--- config.mk ---
export PLATFORM = asap7
export DESIGN_NAME = sdram_port_arbiter_flat
export DESIGN_NICKNAME = d
export VERILOG_FILES = /design/src/rtl/sdram_port_arbiter_if.sv /design/src/rtl/sdram_port_arbiter.sv /design/src/flat_wrapper.sv
export SDC_FILE = /design/constraint.sdc
export NUM_CORES = 1
export LEC_CHECK = 0
export ABC_AREA = 0
export BUFFER_PORTS_ARGS = -buffer_cell BUFx3_ASAP7_75t_R
export CORE_MARGIN = 1
export CORE_UTILIZATION = 45
export CORNER = BC
export DETAILED_ROUTE_END_ITERATION = 8
export MAX_ROUTING_LAYER = M5
export PLACE_DENSITY = 0.75
export SKIP_LAST_GASP = 1
export SLEW_MARGIN = 30
export SYNTH_ARGS = -nofsm -noshare
export SYNTH_HDL_FRONTEND = slang
export SYNTH_SLANG_ARGS = --single-unit
--- constraint.sdc ---
# times in ps, capacitances in fF
create_clock -name clk -period 290 [get_ports clk]
set_input_delay 29 -clock clk [delete_from_list [all_inputs] [get_ports clk]]
set_output_delay 29 -clock clk [all_outputs]
set_load 2 [all_outputs]
--- src/rtl/sdram_port_arbiter_if.sv ---
// rtl/sdram_port_arbiter_if.sv - requester A/B and SDRAM toggle-handshake bundle for the port arbiter
interface sdram_port_arbiter_if #(
    parameter int A_BITS = 24
);
    logic              a_req;
    logic              a_ack;
    logic              a_we;
    logic [A_BITS-1:0] a_a;
    logic [7:0]        a_d;
    logic [7:0]        a_q;

    logic              b_req;
    logic              b_ack;
    logic              b_we;
    logic [A_BITS-1:0] b_a;
    logic [7:0]        b_d;
    logic [7:0]        b_q;

    logic              ram_req;
    logic              ram_ack;
    logic              ram_we;
    logic [A_BITS-1:0] ram_a;
    logic [7:0]        ram_d;
    logic [7:0]        ram_q;

    modport slave (
        input  a_req, a_we, a_a, a_d,
        output a_ack, a_q,
        input  b_req, b_we, b_a, b_d,
        output b_ack, b_q,
        output ram_req, ram_we, ram_a, ram_d,
        input  ram_ack, ram_q
    );

    modport master (
        output a_req, a_we, a_a, a_d,
        input  a_ack, a_q,
        output b_req, b_we, b_a, b_d,
        input  b_ack, b_q,
        input  ram_req, ram_we, ram_a, ram_d,
        output ram_ack, ram_q
    );
endinterface

--- src/rtl/sdram_port_arbiter.sv ---
// rtl/sdram_port_arbiter.sv - two-requester toggle-handshake arbiter onto one SDRAM byte port
module sdram_port_arbiter #(
    parameter int A_BITS     = 24,
    parameter bit FIXED_PRIO = 1'b0
) (
    input  logic                clk,
    input  logic                reset,
    sdram_port_arbiter_if.slave bus
);
    typedef enum logic [1:0] {SYNC, IDLE, BUSY_A, BUSY_B} state_t;

    state_t            r_state,   w_state_nx;
    logic              r_a_ack,   w_a_ack_nx;
    logic              r_b_ack,   w_b_ack_nx;
    logic [7:0]        r_a_q,     w_a_q_nx;
    logic [7:0]        r_b_q,     w_b_q_nx;
    logic              r_ram_req, w_ram_req_nx;
    logic              r_ram_we,  w_ram_we_nx;
    logic [A_BITS-1:0] r_ram_a,   w_ram_a_nx;
    logic [7:0]        r_ram_d,   w_ram_d_nx;
    logic              r_last_b,  w_last_b_nx;

    logic w_pend_a;
    logic w_pend_b;
    logic w_done;
    logic w_pick_a;

    assign w_pend_a = bus.a_req ^ r_a_ack;
    assign w_pend_b = bus.b_req ^ r_b_ack;
    assign w_done   = (bus.ram_ack == r_ram_req);
    // A wins a tie under fixed priority, or when B was the most recent grant
    assign w_pick_a = w_pend_a && (!w_pend_b || FIXED_PRIO || r_last_b);

    always_ff @(posedge clk or posedge reset) begin
        if (reset) begin
            r_state   <= SYNC;
            r_a_ack   <= 1'b0;
            r_b_ack   <= 1'b0;
            r_a_q     <= 8'h00;
            r_b_q     <= 8'h00;
            r_ram_req <= 1'b0;
            r_ram_we  <= 1'b0;
            r_ram_a   <= '0;
            r_ram_d   <= 8'h00;
            r_last_b  <= 1'b1;
        end else begin
            r_state   <= w_state_nx;
            r_a_ack   <= w_a_ack_nx;
            r_b_ack   <= w_b_ack_nx;
            r_a_q     <= w_a_q_nx;
            r_b_q     <= w_b_q_nx;
            r_ram_req <= w_ram_req_nx;
            r_ram_we  <= w_ram_we_nx;
            r_ram_a   <= w_ram_a_nx;
            r_ram_d   <= w_ram_d_nx;
            r_last_b  <= w_last_b_nx;
        end
    end

    always_comb begin
        w_state_nx   = r_state;
        w_a_ack_nx   = r_a_ack;
        w_b_ack_nx   = r_b_ack;
        w_a_q_nx     = r_a_q;
        w_b_q_nx     = r_b_q;
        w_ram_req_nx = r_ram_req;
        w_ram_we_nx  = r_ram_we;
        w_ram_a_nx   = r_ram_a;
        w_ram_d_nx   = r_ram_d;
        w_last_b_nx  = r_last_b;

        case (r_state)
            // SDRAM may still be finishing a transaction started before our reset
            SYNC: begin
                if (w_done) begin
                    w_state_nx = IDLE;
                end
            end
            IDLE: begin
                if (w_pick_a) begin
                    w_ram_we_nx  = bus.a_we;
                    w_ram_a_nx   = bus.a_a;
                    w_ram_d_nx   = bus.a_d;
                    w_ram_req_nx = ~r_ram_req;
                    w_last_b_nx  = 1'b0;
                    w_state_nx   = BUSY_A;
                end else if (w_pend_b) begin
                    w_ram_we_nx  = bus.b_we;
                    w_ram_a_nx   = bus.b_a;
                    w_ram_d_nx   = bus.b_d;
                    w_ram_req_nx = ~r_ram_req;
                    w_last_b_nx  = 1'b1;
                    w_state_nx   = BUSY_B;
                end
            end
            BUSY_A: begin
                if (w_done) begin
                    if (!r_ram_we) begin
                        w_a_q_nx = bus.ram_q;
                    end
                    w_a_ack_nx = ~r_a_ack;
                    w_state_nx = IDLE;
                end
            end
            BUSY_B: begin
                if (w_done) begin
                    if (!r_ram_we) begin
                        w_b_q_nx = bus.ram_q;
                    end
                    w_b_ack_nx = ~r_b_ack;
                    w_state_nx = IDLE;
                end
            end
            default: w_state_nx = SYNC;
        endcase
    end

    assign bus.a_ack   = r_a_ack;
    assign bus.b_ack   = r_b_ack;
    assign bus.a_q     = r_a_q;
    assign bus.b_q     = r_b_q;
    assign bus.ram_req = r_ram_req;
    assign bus.ram_we  = r_ram_we;
    assign bus.ram_a   = r_ram_a;
    assign bus.ram_d   = r_ram_d;
endmodule

--- src/flat_wrapper.sv ---
// flat-port wrapper written by rule: the top's interface ports become plain ports
module sdram_port_arbiter_flat 
#(
    parameter int A_BITS     = 24,
    parameter bit FIXED_PRIO = 1'b0
)
  (clk, reset, bus_a_req, bus_a_we, bus_a_a, bus_a_d, bus_a_ack, bus_a_q, bus_b_req, bus_b_we, bus_b_a, bus_b_d, bus_b_ack, bus_b_q, bus_ram_req, bus_ram_we, bus_ram_a, bus_ram_d, bus_ram_ack, bus_ram_q);
  sdram_port_arbiter_if #(.A_BITS(A_BITS)) bus_i ();
  input  logic clk;
  input  logic reset;
  input wire logic [$bits(bus_i.a_req)-1:0] bus_a_req;
  input wire logic [$bits(bus_i.a_we)-1:0] bus_a_we;
  input wire logic [$bits(bus_i.a_a)-1:0] bus_a_a;
  input wire logic [$bits(bus_i.a_d)-1:0] bus_a_d;
  output wire logic [$bits(bus_i.a_ack)-1:0] bus_a_ack;
  output wire logic [$bits(bus_i.a_q)-1:0] bus_a_q;
  input wire logic [$bits(bus_i.b_req)-1:0] bus_b_req;
  input wire logic [$bits(bus_i.b_we)-1:0] bus_b_we;
  input wire logic [$bits(bus_i.b_a)-1:0] bus_b_a;
  input wire logic [$bits(bus_i.b_d)-1:0] bus_b_d;
  output wire logic [$bits(bus_i.b_ack)-1:0] bus_b_ack;
  output wire logic [$bits(bus_i.b_q)-1:0] bus_b_q;
  output wire logic [$bits(bus_i.ram_req)-1:0] bus_ram_req;
  output wire logic [$bits(bus_i.ram_we)-1:0] bus_ram_we;
  output wire logic [$bits(bus_i.ram_a)-1:0] bus_ram_a;
  output wire logic [$bits(bus_i.ram_d)-1:0] bus_ram_d;
  input wire logic [$bits(bus_i.ram_ack)-1:0] bus_ram_ack;
  input wire logic [$bits(bus_i.ram_q)-1:0] bus_ram_q;
  assign bus_i.a_req = bus_a_req;
  assign bus_i.a_we = bus_a_we;
  assign bus_i.a_a = bus_a_a;
  assign bus_i.a_d = bus_a_d;
  assign bus_a_ack = bus_i.a_ack;
  assign bus_a_q = bus_i.a_q;
  assign bus_i.b_req = bus_b_req;
  assign bus_i.b_we = bus_b_we;
  assign bus_i.b_a = bus_b_a;
  assign bus_i.b_d = bus_b_d;
  assign bus_b_ack = bus_i.b_ack;
  assign bus_b_q = bus_i.b_q;
  assign bus_ram_req = bus_i.ram_req;
  assign bus_ram_we = bus_i.ram_we;
  assign bus_ram_a = bus_i.ram_a;
  assign bus_ram_d = bus_i.ram_d;
  assign bus_i.ram_ack = bus_ram_ack;
  assign bus_i.ram_q = bus_ram_q;
  sdram_port_arbiter #(.A_BITS(A_BITS), .FIXED_PRIO(FIXED_PRIO)) u_core (.clk(clk), .reset(reset), .bus(bus_i));
endmodule
# ---- Word-level counts from Yosys, hierarchy flattened
# Cells that the tools add are included.
dict set report word_totals {
  register_bits 55
  out_inout_bits 52
  input_bits 79
  word_cells 48
}
dict set report classes {
  muxes 14
  bitwise 6
  n_reduce_logical 12
  n_eq_ne 6
}
# operator n
set op_table {}
lappend op_table {{$mux W24} 2}
lappend op_table {{$mux W8} 2}
lappend op_table {{$reduce_and A2 Y1} 4}
lappend op_table {{$mux W1} 6}
lappend op_table {{$mux W2} 3}
lappend op_table {{$reduce_and A3 Y1} 2}
lappend op_table {{$eq A2 B2 Y1 const B} 2}
lappend op_table {{$not A1 Y1} 4}
lappend op_table {{$pmux W2 S2} 1}
lappend op_table {{$ne A3 B1 Y1 const B} 1}
lappend op_table {{$reduce_or A3 Y1} 1}
lappend op_table {{$eq A2 B1 Y1 const B} 1}
lappend op_table {{$logic_not A2 Y1} 1}
lappend op_table {{$ne A2 B1 Y1 const B} 1}
lappend op_table {{$reduce_bool A2 Y1} 1}
lappend op_table {{$xor A1 B1 Y1} 2}
lappend op_table {{$eq A1 B1 Y1} 1}
lappend op_table {{$logic_and A1 B1 Y1} 1}
lappend op_table {{$logic_not A1 Y1} 1}
lappend op_table {{$logic_or A1 B1 Y1} 1}

# ---- Depth between registers and ports, before layout
# Gate-level depths: netlist (run 1).
dict set report logic_depth {
  word_depth 6
  ltp_mapped 6
  ltp_nobuf 4
}

# ---- Worst setup path before layout (run 1)
# OpenSTA, ideal clock, no wires.
dict set report synth_path {
  path_kind {reg2reg}
  startpoint {reg u_core.r_b_ack, in the netlist u_core.bus.b_ack}
  endpoint {reg u_core.r_ram_a[1], in the netlist u_core.bus.ram_a[1]}
  required_ps 275.3
  path_slack_ps 119.2
  path_buffers 1
  setup_ps 14.7
  path_stages_with_launch 6
  synth_period_minus_slack_ps 170.8
  arrival_time_ps 156.2
  path_cell_list {DFFASRHQNx1 -> XOR2x2 -> AO211x2 -> BUFx6f -> AO21x1 -> OA22x2}
}
dict set report synth_between {
  elab_chain_cells 6
  elab_cells_between_ends 7
  classes_between {mux: 1; bitwise: 1; reduce/logical: 5}
}
# item line
set synth_rtl {}
lappend synth_rtl {{start, declared} sdram_port_arbiter.sv:14} ;# logic r_b_ack, w_b_ack_nx;
lappend synth_rtl {{start signal, assigned} sdram_port_arbiter.sv:49} ;# r_b_ack <= w_b_ack_nx;
lappend synth_rtl {{$xor A1 B1 Y1 (*)} sdram_port_arbiter.sv:29} ;# assign w_pend_b = bus.b_req ^ r_b_ack;
lappend synth_rtl {{$logic_not A1 Y1} sdram_port_arbiter.sv:32} ;# assign w_pick_a = w_pend_a && (!w_pend_b || FIXED_PRIO || r_last_b);
lappend synth_rtl {{$logic_or A1 B1 Y1} sdram_port_arbiter.sv:32}
lappend synth_rtl {{$logic_and A1 B1 Y1} sdram_port_arbiter.sv:32}
lappend synth_rtl {{$reduce_bool A2 Y1 (no source line)} -}
lappend synth_rtl {{$reduce_and A2 Y1 (no source line)} -}
lappend synth_rtl {{end signal, assigned} sdram_port_arbiter.sv:54} ;# r_ram_a <= w_ram_a_nx;
lappend synth_rtl {{end, declared} sdram_port_arbiter.sv:19} ;# logic [A_BITS-1:0] r_ram_a, w_ram_a_nx;
# Every way passes the cells marked *; elsewhere a longest branch is shown, timed or not.
# A chain may end at the register's enable or synchronous reset.

# ---- Final worst setup path (run 1)
dict set report layout_path {
  startpoint {reg u_core.r_b_ack, in the netlist u_core.bus.b_ack}
  endpoint {reg u_core.r_state[0]}
}
dict set report layout_between {
  elab_chain_cells 6
  elab_cells_between_ends 8
  classes_between {eq/ne: 1; mux: 2; bitwise: 1; reduce/logical: 4}
}
# item line
set layout_rtl {}
lappend layout_rtl {{$xor A1 B1 Y1 (*)} sdram_port_arbiter.sv:29}
lappend layout_rtl {{$logic_not A1 Y1} sdram_port_arbiter.sv:32}
lappend layout_rtl {{$logic_or A1 B1 Y1} sdram_port_arbiter.sv:32}
lappend layout_rtl {{$logic_and A1 B1 Y1} sdram_port_arbiter.sv:32}
lappend layout_rtl {{$mux W2 or $ne A3 B1 Y1 (tied branches)} -}
lappend layout_rtl {{$pmux W2 S2 or $reduce_and A2 Y1 (tied branches)} -}
lappend layout_rtl {{end signal, assigned} sdram_port_arbiter.sv:47} ;# r_state <= w_state_nx;
lappend layout_rtl {{end, declared} sdram_port_arbiter.sv:12} ;# state_t r_state, w_state_nx;
# Marked as above.

==> impl_metrics.toml, run 1 <==
[drt]
num_vias = 3154
first_pass_iters = 4
drt-vias-per-instance = 5.895
drt_wl_total_um = 922
dr.first_iter.drc_count = 77
post_drt_wl_per_cell_um = 1.723
postRouteAntennaNets = 0
drc_errors = 0

[sta]
tightest_slew_ps = 118.8
hold_violations = 0
max_freq_ghz = 4.359
slew_headroom_pct = 62.88
drv_slew = 0
hold_ws_ps = 6.699
setup_tns_ps = 0
fin_crit_ps = 229.4
rsz0062_at_grt = "false"
finClkSkew_ps = 4.677
finalSetupViolCount = 0
setup_slack_ps = 60.57
period_share_pct = 79.11

[cts]
clkTransAtPathRegs_ps = 36
clkSinkCount = 55
post_cts_resize_count = 0
htree_num_levels = 2
hold_buffers = 8
cts_buffers = 5
cts_tree = "done"
ctsRootBufferMaster = "BUFx2"
postCtsSetupBuffers = 0
clk_latency_ps = 43
ctsLongestPathBuffers = 2

[global_route]
grtUsageTotal_pct = 10.92
grt_pass1_vias = 2989
grt_start_max_net_pins = 56
overflow = 0
grt_pass1_wl_um = 1474

[placement]
hpwl_um = 687.3
gp_congestion = 0.5781
portBuffers = 130
place_ws_ps = 75.34

[power_and_ir_drop]
powerDensity_nw_per_um2 = 33310
power_leakage_uw = 0.02890
peakVddDrop_mv = 8.566
total_power_uw = 1895

[min_path]
min_to = "u_core.r_state[0]"
whs_path_depth = 3
min_from = "bus_ram_ack"
hold_path_class = "input port to flip-flop"

[logic_synthesis]
seq_area_frac_synth_pct = 50.02
ys_types = 23
netlist_area_um2 = 41.68
synth_warnings = 1
ys_seq_elements = 55
synth_top_cell_area_share_pct = 50.02
synth_area_leader_cell = "DFFASRHQNx1"
async_flop_share_pct = 100.0
synth_area_leaders = "DFFASRHQNx1 (50%), OA22x2 (12%), AO21x1 (7.1%), AND2x2 (6.9%), INVx1 (5.8%)"
synth_flop_cell = "DFFASRHQNx1"
synth_cells = 277
avgSynthCellArea_um2 = 0.1505

[final_layout]
area_growth_pct = 36.48
fin_util_pct = 62.99
nNetsFinal = 543
drive_above_1_share_pct = 51.83
antenna-diode-count = 0

[job]
drv_cap = 0

[floorplan]
core_area_um2 = 90.32
die_area_um2 = 135.1
num_rows = 35
initial_core_util_pct = 46.15
die_x_um = 11.62
pin_count = 131
die_y_um = 11.62

[critical_path]
worstPathArrival_ps = 258
rr_worst_depth = 4
r2r_start = "u_core.bus.b_ack"
reg2reg_to = "u_core.r_state[0]"
cp-start-kind = "flip-flop"
endpoint_kind = "flip-flop"
required_ps = 318
critPathKind = "flip-flop to flip-flop"
reg2reg_slack_ps = 61
worstPathMaxFanout = 37

[outcome]
status = "complete, no violations"
[critical path, stage by stage (launching register included)]
cell         delay [ps]
DFFASRHQNx1          54
XOR2x2               28
AO211x2              57
INVx5                37
AOI22x1              19
[cells in the final DEF (no fill, tap or decap)]
cell type,instances
NAND2x1,17
XOR2x2,1
AO21x2,1
AO211x2,1
AOI21x1,1
AND2x2,33
OR4x1,2
AO21x1,34
OA22x2,33
INVx5,2
BUFx6f,1
OA21x2,17
OR3x1,2
DFFASRHQNx1,55
XNOR2x1,1
TIEHIx1,55
AOI22x1,1
XOR2x1,1
BUFx2,15
XNOR2x2,4
BUFx8,1
BUFx3,132
INVx1,55
[synth_stat cells (2+ instances only)]
master	number
OA21x2	17
INVx1	55
OA22x2	33
OR3x1	2
NAND2x1	17
AO21x1	34
DFFASRHQNx1	55
OR4x1	2
BUFx3	4
AND2x2	33
BUFx12f	2
BUFx6f	9
XNOR2x2	4
[stage by stage]
| stage | std cells | area, um^2 |
|---|---|---|
| CTS | 534 | 56.82 |
| detailed placement | 518 | 55.52 |
| finish | 535 | 56.89 |
| global route | 535 | 56.89 |
| global placement | 518 | 55.52 |
| floorplan | 331 | 44.05 |
[power breakdown]
part | switching, uW | internal [uW]
registers | 73.5 | 527
clock network | 90.9 | 47.0
logic | 520 | 637
[worst max path at each step]
stage                           from  cells past startpoint                   end  slack, ps
floorplan                      reset                      1       u_core.r_last_b        115
global placement    u_core.bus.b_ack                      4  u_core.bus.ram_a[11]         76
detailed placement  u_core.bus.a_ack                      4  u_core.bus.ram_a[14]         75
CTS                 u_core.bus.a_ack                      4  u_core.bus.ram_a[12]         69
global route        u_core.bus.a_ack                      4     u_core.r_state[0]         51
finish              u_core.bus.b_ack                      4     u_core.r_state[0]         61
[per-layer routing]
metal	up-vias	wire length, um	global-route usage (%)
M3	245	404	15.18
M4	80	95	2.335
M6	0	0	-
M1	1202	-	-
M2	1627	353	20.41
M7	-	0	-
M5	0	68	3.551
[kinds of logic after synthesis]
kind of cell	share of synthesized area (%)
xor+xnor	2.763
other cells	0.1049
buf+inv	11.44
compound gates	24.27
simple gates	11.40
flops	50.02
[sequential cells by signal, indices dropped and copies added, names as in the netlist, 2 cells and up]
name / cells
u_core.bus.ram_a: 24
u_core.bus.b_q: 8
u_core.bus.a_q: 8
u_core.r_state: 2
u_core.bus.ram_d: 8
[layout make-up]
class                   instances  area [um^2]
clock buffers                   7       0.6124
clock inverters                 1       0.1021
fillers                       494        33.43
inverters                      56        2.508
multi-input cells             149        16.02
flip-flops and latches         55        20.85
well taps                      70        2.041
tie cells                      55        2.406
repair buffers                142        12.35
Note: power is estimated with default switching activity, not from simulation.
==> run 2: changes to the inputs <==
==> constraint.sdc (replaced) <==
# times in ps, capacitances in fF
create_clock -name clk -period 240 [get_ports clk]
set_input_delay 24 -clock clk [delete_from_list [all_inputs] [get_ports clk]]
set_output_delay 24 -clock clk [all_outputs]
set_load 2 [all_outputs]
==> run 2 against run 1 <==
- worst setup slack worse by 38 ps
- count of clock-buffer cells in the layout shrank 2
- first-iteration DRC count fell by 7.8%
- non-clock buffer count grew 17
- sequential power increased by 21%
- wire length fell by 0.11%
- largest cell class unchanged
==> impl_metrics.toml, run 2 (same netlist as run 1, synthesis figures left out) <==
[sta]
setup_tns_ps = 0
finClkSkew_ps = 5.065
rsz0062_at_grt = "false"
period_share_pct = 90.40
max_freq_ghz = 4.609
drv_slew = 0
tightest_slew_ps = 88.24
hold_violations = 0
slew_headroom_pct = 72.43
fin_crit_ps = 217.0
finalSetupViolCount = 0
setup_slack_ps = 23.04

[final_layout]
layout_common_cells = "BUFx3 (138), INVx1 (55), DFFASRHQNx1 (55), TIEHIx1 (55), AO21x1 (34)"
drive_above_1_share_pct = 53.53
nNetsFinal = 560
largest_reg_flops = 24
final_common_cell = "BUFx3"
fin_util_pct = 64.39
antenna-diode-count = 0
area_growth_pct = 39.52

[floorplan]
die_y_um = 11.62
num_rows = 35
core_area_um2 = 90.32
die_area_um2 = 135.1
pin_count = 131
initial_core_util_pct = 46.15
die_x_um = 11.62

[critical_path]
worstPathArrival_ps = 249
required_ps = 272
cp-start-kind = "flip-flop"
worstPathMaxFanout = 35
cp-startpoint = "u_core.bus.b_ack"
r2r_start = "u_core.bus.b_ack"
critPathKind = "flip-flop to flip-flop"
endpoint_kind = "flip-flop"

[global_route]
grtUsageTotal_pct = 11.06
overflow = 0
grt_pass1_wl_um = 1505
grt_pass1_vias = 3120
grt_start_max_net_pins = 36

[cts]
htree_num_levels = 2
clkTransAtPathRegs_ps = 38
post_cts_resize_count = 0
clk_latency_ps = 44
cts_buffers = 5
clkSinkCount = 55
ctsRootBufferMaster = "BUFx2"
ctsLongestPathBuffers = 2
cts_tree = "done"

[power_and_ir_drop]
swShare_pct = 36.55
p_int_uw = 1459
comb_power_share_pct = 61.5
clkPwrFrac_pct = 7.0
powerDensity_nw_per_um2 = 39530
power.switching_uw = 840.2
p_seq_share_pct = 31.6
peakVddDrop_mv = 10.54
power_leakage_uw = 0.02990

[drt]
post_drt_wl_per_cell_um = 1.668
dr.first_iter.drc_count = 71
postRouteAntennaNets = 0
drc_errors = 0
first_pass_iters = 2
drt-vias-per-instance = 5.774
drt_wl_total_um = 921
num_vias = 3187

[placement]
place_ws_ps = 34.53
gp_congestion = 0.5668
portBuffers = 130
hpwl_um = 714.4

[min_path]
min_from = "bus_ram_q[3]"
hold_path_class = "input port to flip-flop"

[outcome]
status = "complete, no violations"

[job]
drv_cap = 0
## run 2: cell types whose count changed in the layout (fill, tap and decap cells not counted)
| cell | before | now |
|---|---|---|
| BUFx2 | 15 | 25 |
| BUFx3 | 132 | 138 |
| BUFx8 | 1 | 0 |
| INVx4 | 0 | 1 |
| INVx5 | 2 | 3 |
## run 2: worst paths after layout
kind | end | slack [ps] | cells past startpoint
worst max-delay path | u_core.bus.ram_a[22] | 23 | 4
worst min-delay path | u_core.bus.a_q[3] | 2 | 3
worst min register to register | u_core.r_state[0] | 49 | 1
min in group asynchronous | u_core.bus.a_q[3] | 10 | 4
max in group asynchronous | u_core.r_last_b | 163 | 5
worst max register to register | u_core.bus.ram_a[22] | 23 | 4
## run 2: metal layers
| layer | track usage (%) | up-vias | wire length (um) |
|---|---|---|---|
| M7 | - | - | 0 |
| M6 | - | 0 | 0 |
| M5 | 4.744 | 0 | 90 |
| M4 | 2.128 | 80 | 85 |
| M3 | 15.68 | 235 | 392 |
| M2 | 19.49 | 1636 | 353 |
| M1 | - | 1236 | - |
## run 2: metrics by stage
step | area, um^2 | instances | total power [uW] | hold WS (ps)
2_1_floorplan | 44.05 | 331 | 1850 | 28.88
3_5_place_dp | 56.05 | 524 | 2151 | 39.74
6_report | 58.16 | 552 | 2299 | 2.139
4_1_cts | 57.50 | 543 | 2308 | 0.3828
5_1_grt | 58.16 | 552 | 2388 | 0.02485
3_3_place_gp | 56.05 | 524 | 2138 | 39.88
## run 2: layout make-up
class	count	area, um^2
clock buffers	5	0.3645
clock inverters	3	0.2916
fillers	507	32.16
inverters	56	2.508
multi-input cells	149	16.02
flip-flops and latches	55	20.85
well taps	70	2.041
tie cells	55	2.406
repair buffers	159	13.68
## run 2: timing repair
action	in CTS	in global routing
endpoints found under the hold margin	26	15
hold buffers	11	9
setup buffers	0	0
## run 2: worst max-delay path, cell delays in order (launching register included)
cell         delay [ps]
DFFASRHQNx1          55
XOR2x2               25
AO211x2              45
INVx5                37
OA22x2               26
## run 2: power groups by stage
| stage | Sequential, uW | Clock [uW] | Combinational, uW |
|---|---|---|---|
| floorplan | 731 | 0 | 1120 |
| global placement | 737 | 0 | 1400 |
| detailed placement | 739 | 0 | 1410 |
| CTS | 727 | 163 | 1420 |
| global route | 736 | 170 | 1480 |
| finish | 725 | 160 | 1410 |
==> run 3: changes to the inputs <==
==> constraint.sdc (replaced) <==
# times in ps, capacitances in fF
create_clock -name clk -period 240 [get_ports clk]
set_input_delay 36 -clock clk [delete_from_list [all_inputs] [get_ports clk]]
set_output_delay 36 -clock clk [all_outputs]
set_load 2 [all_outputs]
==> run 3 against run 2 <==
- design area shrank 2.0%
- worst setup slack improved by 1.9 ps
- sequential power about the same
- final cell count shrank 3.3%
- register-to-register slack better by 2 ps
- wire length shrank 0.76%
- global-route usage decreased by 0.16 points
- first-iteration DRC count is 18% lower
- critical path type unchanged
- largest cell class unchanged
==> impl_metrics.toml, run 3 (same netlist as run 1, synthesis figures left out) <==
[critical_path]
r2r_start = "u_core.bus.b_ack"
cp_num_buf_inv = 1
critPathKind = "flip-flop to flip-flop"
worstPathMaxFanout = 35
worstPathArrival_ps = 245
slowest_delay_ps = 55
required_ps = 270
worst_path_max_delay_cell = "DFFASRHQNx1"
crit_chain = "XOR2x2 > AO211x2 > INVx5 > OA22x2"
crit_family = "compound AO/OA/AOI/OAI gates"
cp-startpoint = "u_core.bus.b_ack"
cp-start-kind = "flip-flop"
endpoint_kind = "flip-flop"

[floorplan]
pin_count = 131
num_rows = 35
core_area_um2 = 90.32
die_x_um = 11.62
die_area_um2 = 135.1
die_y_um = 11.62
initial_core_util_pct = 46.15

[final_layout]
layout_common_cells = "BUFx3 (137), INVx1 (55), DFFASRHQNx1 (55), TIEHIx1 (55), AO21x1 (34)"
finalInstanceArea_um2 = 57.02
nNetsFinal = 542
largest_reg_flops = 24
seqCellArea_um2 = 20.85
multi_input_area_um2 = 16.02
area_growth_pct = 36.80
drive_above_1_share_pct = 51.72
fin_util_pct = 63.13
final_common_cell = "BUFx3"
n_fill_cell = 515
antenna-diode-count = 0

[drt]
wl_m2_um = 348
postRouteAntennaNets = 0
num_vias = 3122
drc_errors = 0
post_drt_wl_per_cell_um = 1.712
wl_m4_um = 88
dr.first_iter.drc_count = 58
drt_wl_total_um = 914
drt-vias-per-instance = 5.846
first_pass_iters = 4
wl_m3_um = 397

[global_route]
grt_start_max_net_pins = 36
grt_pass1_wl_um = 1480
grt.busiest_layer = "M2"
m2_usage_pct = 19.73
overflow = 0
grt_pass1_vias = 3089
grt_use_m4_pct = 2.749
m3_usage_pct = 15.00
grtUsageTotal_pct = 10.90

[placement]
place_ws_ps = 32.40
portBuffers = 130
gp_congestion = 0.5637
place_area_um2 = 55.96
hpwl_um = 709.6

[job]
drv_cap = 0

[sta]
tightest_slew_ps = 94.09
setup_tns_ps = 0
fin_crit_ps = 215.0
rsz0062_at_grt = "false"
drv_slew = 0
hold_ws_ps = 3.439
max_freq_ghz = 4.651
slew_headroom_pct = 70.60
period_share_pct = 89.59
finClkSkew_ps = 4.725
hold_violations = 0
finalSetupViolCount = 0
setup_slack_ps = 24.98

[cts]
ctsLongestPathBuffers = 2
clkTransAtPathRegs_ps = 36
clk_latency_ps = 43
htree_num_levels = 2
ctsRootBufferMaster = "BUFx2"
cts_buffers = 5
cts_tree = "done"
clkSinkCount = 55

[outcome]
status = "complete, no violations"

[power_and_ir_drop]
powerDensity_nw_per_um2 = 40700
peakVddDrop_mv = 9.571
power_leakage_uw = 0.02930

[min_path]
min_from = "bus_ram_q[7]"
hold_path_class = "input port to flip-flop"
-- run 3: area by class of cell --
class                           instances  share of cell area [%]
Sequential cell                        55                   36.56
Multi-Input combinational cell        149                   28.10
Timing Repair Buffer                  141                   21.66
Inverter                               56                   4.398
Tie cell                               55                   4.219
Tap cell                               70                   3.580
Clock buffer                            7                   1.355
Clock inverter                          1                  0.1278
-- run 3: per-layer routing --
layer  vias up  share of wire (%)
M2        1639                 38
M1        1201                  -
M4          76                9.6
M6           0                  0
M7           -                  0
M3         206                 43
M5           0                8.8
-- run 3: per-stage QoR --
step / std cells / power [uW]
6_report: 534 / 2321
2_1_floorplan: 331 / 1850
3_5_place_dp: 523 / 2152
5_1_grt: 534 / 2410
3_3_place_gp: 523 / 2139
4_1_cts: 532 / 2334
-- run 3: power by group --
part           switching, uW  internal, uW  total, uW
Combinational            633           777       1410
Clock                    108          78.5        186
Sequential              87.1           637        724
-- run 3: path summary, 6_finish.rpt --
| check | end | slack (ps) | depth (start not counted) |
|---|---|---|---|
| min in group asynchronous | u_core.bus.ram_a[11] | 13 | 3 |
| setup / recovery | u_core.bus.ram_a[12] | 25 | 4 |
| hold / removal | u_core.bus.b_q[7] | 3 | 2 |
| max in group asynchronous | u_core.bus.ram_d[7] | 162 | 4 |
| setup reg to reg | u_core.bus.ram_a[12] | 25 | 4 |
| hold reg to reg | u_core.r_state[0] | 49 | 1 |
-- run 3: what timing repair did --
action / in CTS / in global routing
hold buffers: 1 / 2
setup buffers: 0 / 0
gates resized for setup: 0 / 0
endpoints found under the hold margin: 3 / 3
